File: src/rtl/tdm_mux.sv
// Registered N-channel, W-bit selector with manual select and an automatic
// time-division scan that dwells DWELL enabled cycles per channel.
module tdm_mux #(
  parameter  int N_CH  = 4,
  parameter  int W     = 1,
  parameter  int DWELL = 1,
  localparam int SEL_W = $clog2(N_CH),
  localparam int CNT_W = (DWELL > 1) ? $clog2(DWELL) : 1
) (
  input  logic              clk,
  input  logic              rst_n,
  input  logic [N_CH*W-1:0] din,
  input  logic              mode,
  input  logic [SEL_W-1:0]  sel,
  input  logic              en,
  output logic [W-1:0]      f,
  output logic [SEL_W-1:0]  ch,
  output logic              wrap
);

  typedef enum logic {
    MANUAL = 1'b0,
    SCAN   = 1'b1
  } mode_e;

  localparam logic [SEL_W:0]   N_CH_EXT = (SEL_W + 1)'(N_CH);
  localparam logic [SEL_W-1:0] LAST_CH  = SEL_W'(N_CH - 1);
  localparam logic [CNT_W-1:0] LAST_CNT = CNT_W'(DWELL - 1);

  logic [CNT_W-1:0] cnt;
  logic [CNT_W-1:0] cnt_next;
  logic [SEL_W-1:0] ch_next;
  logic             wrap_next;
  logic [W-1:0]     f_next;

  // Next-channel decision; the wrap is explicit at LAST_CH so that
  // non-power-of-two channel counts never expose an unused index.
  always_comb begin
    ch_next   = ch;
    cnt_next  = cnt;
    wrap_next = 1'b0;
    if (mode_e'(mode) == MANUAL) begin
      if ({1'b0, sel} < N_CH_EXT) begin
        ch_next = sel;
      end
      cnt_next = '0;
    end else if (en) begin
      if (cnt == LAST_CNT) begin
        cnt_next = '0;
        if (ch == LAST_CH) begin
          ch_next   = '0;
          wrap_next = 1'b1;
        end else begin
          ch_next = ch + SEL_W'(1);
        end
      end else begin
        cnt_next = cnt + CNT_W'(1);
      end
    end
  end

  // Data is picked with the same index that will be registered into ch,
  // keeping f and ch aligned in every cycle.
  always_comb begin
    f_next = '0;
    for (int k = 0; k < N_CH; k++) begin
      if (ch_next == SEL_W'(k)) begin
        f_next = din[k*W +: W];
      end
    end
  end

  always_ff @(posedge clk or negedge rst_n) begin
    if (!rst_n) begin
      ch   <= '0;
      cnt  <= '0;
      wrap <= 1'b0;
      f    <= '0;
    end else begin
      ch   <= ch_next;
      cnt  <= cnt_next;
      wrap <= wrap_next;
      f    <= f_next;
    end
  end

endmodule

File: config.mk
export PLATFORM = ihp-sg13g2
export DESIGN_NAME = tdm_mux
export DESIGN_NICKNAME = d
export VERILOG_FILES = /design/src/rtl/tdm_mux.sv
export SDC_FILE = /design/constraint.sdc
export NUM_CORES = 1
export LEC_CHECK = 0
export ABC_CLOCK_PERIOD_IN_PS = 1000
export BUFFER_PORTS_ARGS = -buffer_cell sg13g2_buf_2
export CAP_MARGIN = 25
export CORE_AREA = 18 18 81 84
export CTS_CLUSTER_SIZE = 4
export DETAILED_ROUTE_END_ITERATION = 8
export DIE_AREA = 0 0 99 102
export PLACE_DENSITY = 0.35
export SETUP_SLACK_MARGIN = 0.2
export SYNTH_ARGS = -nofsm -noshare
export SYNTH_HDL_FRONTEND = slang
export SYNTH_SLANG_ARGS = --single-unit
export TNS_END_PERCENT = 20
File: constraint.sdc
create_clock -name clk -period 1 [get_ports clk]
set_input_delay 0.2 -clock clk [delete_from_list [all_inputs] [get_ports clk]]
set_output_delay 0.2 -clock clk [all_outputs]
set_load 0.01 [all_outputs]
==> results of run 1 <==
final timing paths:
kind / slack, ns / endpoint / start
hold / removal: 0.26 / f / rst_n
min in group clk: 0.28 / ch[0] / sel[0]
setup reg to reg: 0.18 / f / ch[0]
hold reg to reg: 0.40 / ch[1] / ch[0]
setup / recovery: 0.18 / f / ch[0]
max in group asynchronous: 0.71 / ch[0] / rst_n
synth_stat cells, drive strengths merged:
cell | number | share of area [%]
dfrbpq | 4 | 61
inv | 2 | 3.4
a21oi | 1 | 2.8
a221oi | 1 | 4.5
and4 | 1 | 5.1
mux4 | 1 | 12
nand2 | 1 | 2.2
nor2 | 1 | 2.2
nor2b | 1 | 2.8
xnor2 | 1 | 4.5
registers in the layout (all words and copies together), names as in the netlist:
signal	count
f	1
wrap	1
ch	2
final cells by class:
cell class	count	area, µm²	share of cell area [%]
sequential	4	200	36.5
clock buffer	4	34.5	6.31
timing repair buffer	22	185	33.9
multi-input combinational	8	116	21.3
inverter	2	10.9	1.99
per-layer routing:
metal / global-route usage, % / part of all wire [%] / wire [µm]
Metal2: 1.32 / 24 / 231
Metal4: 0 / 0 / 0
Metal5: 0 / 0 / 0
Metal3: 3.98 / 75 / 712
power by group:
group          internal (mW)  switching [mW]  total [mW]
combinational         0.0449          0.0292      0.0741
clock                 0.0697          0.0414       0.111
sequential             0.238         0.00577       0.244
total                  0.353          0.0764       0.430
cells by family after synthesis:
logic type,count (synthesis),share of synthesized area [%]
flip-flops,4,60.7
XOR/XNOR,1,4.49
multiplexers,1,11.8
AO/OA/AOI/OAI,2,7.30
buffers and inverters,2,3.37
AND/OR/NAND/NOR,4,12.4
timing repair:
action / 4_1_cts / 5_1_grt
hold buffers: 0 / 0
endpoints found under the hold margin: 0 / 0
setup buffers: 4 / 1
endpoints found under the setup margin: 1 / 1
resized for setup: 1 / 0
pin swaps: 1 / 1
through the flow:
step	std cells	cell area [µm²]	power (mW)	hold slack, ns	util, %
after global routing	40	546	0.455	0.248	13.6
after floorplan	14	325	0.271	0.297	-
final	40	546	0.430	0.259	13.6
after global placement	31	474	0.312	0.390	11.8
after CTS	39	539	0.432	0.256	13.4
after detailed placement	31	474	0.311	0.383	11.8
critical path: stages, from the launching register on:
cell and delay [ns]:
dfrbpq_2 0.19, and4_2 0.19, a221oi_1 0.04, buf_2 0.10
mux4_1 0.19
==> flow_summary.toml, run 1 <==
[synth]
ys_types = 10
synth-warning-count = 1
synth_cells = 14
synth.net_count = 24
ys_ff_latch = 4
yosysSeqAreaShare_pct = 60.7
synthesis.area_um2 = 323
synth_area_per_cell_um2 = 23.1

[floorplan]
taps = 0
die_h_um = 102
die_x_um = 99
dieArea_um2 = 10100
initial_utilization_pct = 8.05
rows = 17
core_region_area_um2 = 4010
io_pins = 14

[placed_design]
portBuffers = 13
gp_congestion = 0.514
dpl_worst_slack_ns = 0.0808

[critical_path]
worstPathRequired_ns = 1.02
rr_worst_depth = 4
cp_max_fo = 4
path_class = "reg -> reg"
timing.critical_path.arrival_ns = 0.84
end_kind = "flop"
worst_setup_path_start_kind = "flop"

[global_route]
track_usage_pct = 1.41
grt_pass1_wl_mm = 1.33
grt_max_degree = 5
grt_overflow = 0
antenna_found_initial = 0
grt_pass1_vias = 234

[routing]
ant_nets = 0
routed_wl_um = 944
post_drt_wl_per_cell_um = 23.6
viasPerCell = 4.78
drc_errors = 0
vias = 191
dr.pass1.iters = 2
drt_iter0_drc = 11

[finish]
nets = 51
area_growth_syn_to_layout_pct = 69.1
layout-drive-gt1-share_pct = 50.0
most-common-layout-cells = "17 x buf_2, 9 x buf_1, 2 x inv_1, 2 x dfrbpq_2, 2 x dfrbpq_1"
n_antenna_cell = 0
fillers = 316
final_common_cell = "buf_2"

[timing]
period_share_pct = 81.8
min_period_ns = 0.818
drv_fanout = 0
fin_ws_ns = 0.182
slew_headroom_pct = 95.6
clock_skew_ns = 0.00647
rsz0062_at_grt = "yes"
setup_tns_ns = 0
finalSetupViolations = 0
tightest_slew_ns = 0.110
hold_viol_final = 0
fmax_mhz = 1220
maxSlewViolCount = 0

[worst_hold_path]
min_path_type = "in -> async"

[power_and_ir_drop]
powerDensity_nw_per_um2 = 786
p_leak_nw = 214
ir_worst_vdd_mv = 1.03

[status]
status = "finished clean"

[run]
cap_viol_max_count = 0

[cts]
cts_buffers = 3
cts_tree = "done"
root_buffer = "buf_2"
clock_latency_ns = 0.14
h-tree-depth = 1
clock_tree.buffer_depth = 2
clk_pin_slew_ns = 0.04
cts_sinks = 4
Note: power is estimated with default switching activity, not from simulation.
==> run 2, diff against run 1 <==
--- a/config.mk
+++ b/config.mk
@@ -5,7 +5,7 @@
 export SDC_FILE = /design/constraint.sdc
 export NUM_CORES = 1
 export LEC_CHECK = 0
-export ABC_CLOCK_PERIOD_IN_PS = 1000
+export ABC_CLOCK_PERIOD_IN_PS = 800
 export BUFFER_PORTS_ARGS = -buffer_cell sg13g2_buf_2
 export CAP_MARGIN = 25
 export CORE_AREA = 18 18 81 84
==> constraint.sdc (replaced) <==
create_clock -name clk -period 0.8 [get_ports clk]
set_input_delay 0.16 -clock clk [delete_from_list [all_inputs] [get_ports clk]]
set_output_delay 0.16 -clock clk [all_outputs]
set_load 0.01 [all_outputs]
==> run 2 against run 1 <==
Net effect: first-iteration DRC count grew 55%; clock skew shrank 0.0044 ns; final cell count unchanged; the flow now finishes with violations (setup timing); global-route usage is 0.083 points higher.
==> flow_summary.toml, run 2 (synthesis gave the netlist of run 1 again) <==
[placed_design]
dp_hpwl_um = 799
portBuffers = 13
dpl_cell_area_um2 = 490
gp_congestion = 0.519
dpl_worst_slack_ns = -0.149

[global_route]
grt_pass1_wl_mm = 1.45
grt_pass1_vias = 248
grt_max_degree = 5
grt_overflow = 0
antenna_found_initial = 0
track_usage_pct = 1.49

[cts]
clock_latency_ns = 0.14
cts_tree = "done"
root_buffer = "buf_2"
cts_sinks = 4
h-tree-depth = 1
hold_buffers = 0
clk_pin_slew_ns = 0.03
cts_buffers = 3
clock_tree.buffer_depth = 2

[routing]
dr_wl_metal4_um = 15
top_layer = "Metal4"
drc_errors = 0
dr.pass1.iters = 4
routed_wl_um = 957
metal2_length_um = 240
viasPerCell = 4.83
vias = 193
post_drt_wl_per_cell_um = 23.9
drt_iter0_drc = 17
ant_nets = 0
metal3_wirelength_um = 701

[floorplan]
taps = 0
io_pins = 14
initial_utilization_pct = 8.05
dieArea_um2 = 10100
die_h_um = 102
core_region_area_um2 = 4010
rows = 17
die_x_um = 99

[critical_path]
crit_start = "ch[1]"
path_class = "reg -> reg"
worst_setup_path_start_kind = "flop"
r2r_end = "f"
worstReg2RegStart = "ch[1]"
worstPathRequired_ns = 0.82
regToRegSetupSlack_ns = -0.04
rr_worst_depth = 4
cp_max_fo = 3
setup.worst_path.end = "f"
end_kind = "flop"
timing.critical_path.arrival_ns = 0.85

[status]
status = "finished with violations"
failed_checks = "setup timing"

[timing]
slew_headroom_pct = 95.6
hold_slack_ns = 0.225
fin_ws_ns = -0.0358
min_period_ns = 0.836
fmax_mhz = 1200
tightest_slew_ns = 0.111
finalSetupViolations = 1
drv_fanout = 0
maxSlewViolCount = 0
rsz0062_at_grt = "yes"
hold_viol_final = 0
period_share_pct = 104
clock_skew_ns = 0.00207

[finish]
stdcell_area_um2 = 573
largest_reg_flops = 2
final_common_cell = "buf_2"
top_regs = "ch x2, f x1, wrap x1"
most-common-layout-cells = "18 x buf_2, 7 x buf_1, 2 x inv_1, 2 x dfrbpq_2, 2 x dfrbpq_1"
area_growth_syn_to_layout_pct = 77.5
regMostFlops = "ch"
layout-drive-gt1-share_pct = 60.0
n_antenna_cell = 0
nets = 51
fin_util_pct = 14.3

[power_and_ir_drop]
swShare_pct = 18.4
ir_worst_vdd_mv = 1.81
p_leak_nw = 217
powerDensity_nw_per_um2 = 969
p_int_mw = 0.453
p_switching_mw = 0.102
power.share.combinational_pct = 19.4
seq_power_share_pct = 55.2
p_clk_share_pct = 25.4
power.total_mw = 0.556

[worst_hold_path]
min_path_type = "in -> async"

[run]
cap_viol_max_count = 0
==> run 2: changes by cell type in the layout (fill, tap and decap cells not counted) <==
cell / previous run / this run
buf_1: 9 / 7
a21oi_1: 1 / 0
a21oi_2: 0 / 1
buf_2: 17 / 18
buf_8: 0 / 1
nand2_1: 1 / 0
nand2_2: 0 / 1
==> run 2: worst min path at each step <==
stage / from / end / cells after the start
6_report: rst_n / wrap / 1
5_1_grt: rst_n / wrap / 1
4_1_cts: rst_n / wrap / 1
3_5_place_dp: ch[0] / ch[1] / 2
3_3_place_gp: ch[0] / ch[1] / 2
2_1_floorplan: rst_n / ch[1] / 0
==> run 2: per-layer routing <==
metal	vias up	track usage [%]
Metal1	106	-
Metal4	0	0
Metal3	5	3.86
Metal5	-	0
Metal2	82	1.83
==> run 2: layout make-up <==
class,count,area [µm²]
Fill cell,300,3440
Sequential cell,4,200
Clock buffer,4,34.5
Timing Repair Buffer,22,203
Multi-Input combinational cell,8,125
Inverter,2,10.9
==> run 2: what timing repair did <==
| item | in CTS | in global routing |
|---|---|---|
| gates resized for setup | 2 | 3 |
| pin swaps | 1 | 2 |
| setup endpoints to repair | 5 | 5 |
| setup buffers | 2 | 1 |
==> run 2: power by group through the flow <==
| stage | clock network [mW] | registers (mW) | logic [mW] |
|---|---|---|---|
| after floorplan | 0 | 0.311 | 0.0291 |
| after global placement | 0 | 0.308 | 0.0869 |
| after detailed placement | 0 | 0.308 | 0.0869 |
| after CTS | 0.145 | 0.306 | 0.0961 |
| after global routing | 0.153 | 0.309 | 0.116 |
| final | 0.141 | 0.307 | 0.108 |
==> run 2: worst max-delay path, cell delays in order, from the launching register on <==
cell and delay [ns]:
dfrbpq_2 0.19, and4_2 0.19, a221oi_1 0.04, buf_2 0.10
mux4_1 0.20
==> run 2: through the flow <==
stage                     setup TNS (ns)  cells
after global routing             -0.0740     40
after detailed placement          -0.149     33
after CTS                        -0.0371     39
after floorplan                  -0.0340     14
after global placement            -0.106     33
final                            -0.0358     40
==> run 3, diff against run 2 <==
--- a/config.mk
+++ b/config.mk
@@ -12,7 +12,6 @@
 export CTS_CLUSTER_SIZE = 4
 export DETAILED_ROUTE_END_ITERATION = 8
 export DIE_AREA = 0 0 99 102
-export PLACE_DENSITY = 0.35
 export SETUP_SLACK_MARGIN = 0.2
 export SYNTH_ARGS = -nofsm -noshare
 export SYNTH_HDL_FRONTEND = slang
==> run 3 against run 2 <==
Net effect: the flow still finishes with violations (setup timing); flip-flop and latch count stayed put; routed wire length is 1.0% higher; worst setup slack improved by 0.0029 ns; critical endpoint unchanged; design area fell by 4.1%; first-iteration DRC count down 59%; non-clock buffer count fell by 3; combinational power is essentially flat; clock power about the same; utilization down 0.59 points; global-route usage did not move.
==> flow_summary.toml, run 3 (synthesis gave the netlist of run 1 again) <==
[status]
status = "finished with violations"
failed_checks = "setup timing"

[timing]
clock_skew_ns = 0.00518
period_share_pct = 104
finalSetupViolations = 1
tightest_slew_ns = 0.133
slew_headroom_pct = 94.7
fin_ws_ns = -0.0329
hold_viol_final = 0
rsz0062_at_grt = "yes"
setup_tns_ns = -0.0329
fmax_mhz = 1200
maxSlewViolCount = 0
drv_fanout = 0
min_period_ns = 0.833

[routing]
metal2_length_um = 568
dr_wl_metal4_um = 0
vias = 181
metal3_wirelength_um = 399
drt_iter0_drc = 7
dr.pass1.iters = 2
routed_wl_um = 967
drc_errors = 0
viasPerCell = 4.89
ant_nets = 0
post_drt_wl_per_cell_um = 26.1

[cts]
cts_tree = "done"
h-tree-depth = 1
clock_tree.buffer_depth = 2
clock_latency_ns = 0.14
clk_pin_slew_ns = 0.03
root_buffer = "buf_2"
hold_buffers = 0
cts_buffers = 3
cts_sinks = 4

[finish]
most-common-layout-cells = "17 x buf_2, 5 x buf_1, 2 x inv_1, 2 x dfrbpq_2, 2 x dfrbpq_1"
top_regs = "ch x2, f x1, wrap x1"
final_common_cell = "buf_2"
n_antenna_cell = 0
final-instance-count-excl-fill = 37
layout-drive-gt1-share_pct = 62.2
fin_util_pct = 13.7
area_growth_syn_to_layout_pct = 70.2
largest_reg_flops = 2
regMostFlops = "ch"
nets = 48

[floorplan]
die_x_um = 99
io_pins = 14
initial_utilization_pct = 8.05
rows = 17
dieArea_um2 = 10100
die_h_um = 102
core_region_area_um2 = 4010
taps = 0

[global_route]
antenna_found_initial = 0
grt_pass1_wl_mm = 1.35
grt_overflow = 0
track_usage_pct = 1.49
grt_max_degree = 5
grt_pass1_vias = 181

[critical_path]
timing.critical_path.arrival_ns = 0.86
worst_setup_path_start_kind = "flop"
crit_buf_inv = 1
end_kind = "flop"
slowest_delay_ns = 0.21
crit_chain = "and4_2 -> a221oi_1 -> buf_2 -> mux4_1"
critPathSlowestCell = "mux4_1"
worstPathRequired_ns = 0.82
cp_max_fo = 3
path_class = "reg -> reg"
critPathTopFamily = "multiplexers"

[power_and_ir_drop]
powerDensity_nw_per_um2 = 997
p_leak_nw = 219
ir_worst_vdd_mv = 2.08
power.total_mw = 0.548

[placed_design]
dp_hpwl_um = 811
portBuffers = 13
gp_congestion = 0.498
dp_cells = 29
dpl_worst_slack_ns = -0.168

[run]
cap_viol_max_count = 0

[worst_hold_path]
min_path_type = "in -> async"
## run 3: cell count changes in the layout (fill, tap and decap cells not counted), sizes merged
cell | before | now
buf | 26 | 23
## run 3: routing by layer
layer | track usage [%] | up-vias | part of all wire, %
Metal1 | - | 99 | -
Metal2 | 3.95 | 82 | 59
Metal3 | 2.19 | 0 | 41
Metal4 | 0 | 0 | 0
Metal5 | 0 | - | 0
## run 3: worst reg2reg max path, stage delays in order (launching register included)
cell and delay [ns]:
dfrbpq_2 0.18, and4_2 0.10, a221oi_1 0.10, buf_2 0.13
mux4_1 0.21
## run 3: report_power, final
| group | internal [mW] | switching [mW] |
|---|---|---|
| registers | 0.298 | 0.00649 |
| logic | 0.0644 | 0.0403 |
| clock network | 0.0871 | 0.0516 |
| total | 0.449 | 0.0985 |
## run 3: metrics by stage
step	hold slack [ns]	cell area [µm²]
5_1_grt	0.214	550
3_5_place_dp	0.310	461
6_report	0.219	550
2_1_floorplan	0.257	328
4_1_cts	0.215	535
3_3_place_gp	0.308	461
## run 3: repair_timing
| action | 4_1_cts | 5_1_grt |
|---|---|---|
| setup buffers | 2 | 2 |
| gates cloned | 0 | 0 |
| endpoints found under the setup margin | 4 | 5 |
| gates resized for setup | 4 | 0 |
| pin swaps | 2 | 2 |
## run 3: cell type report
class	count	area [µm²]
Sequential cell	4	200
Multi-Input combinational cell	8	125
Timing Repair Buffer	19	180
Fill cell	298	3460
Clock buffer	4	34.5
Inverter	2	10.9
## run 3: path summary, 6_finish.rpt
kind                       slack (ns)  cells after the start  startpoint    end
setup / recovery                -0.03                      4       ch[1]      f
hold / removal                   0.22                      1       rst_n      f
setup reg to reg                -0.03                      4       ch[1]      f
hold reg to reg                  0.31                      1       ch[0]   wrap
max in group asynchronous        0.56                      1       rst_n  ch[1]
min in group clk                 0.22                      2        mode   wrap
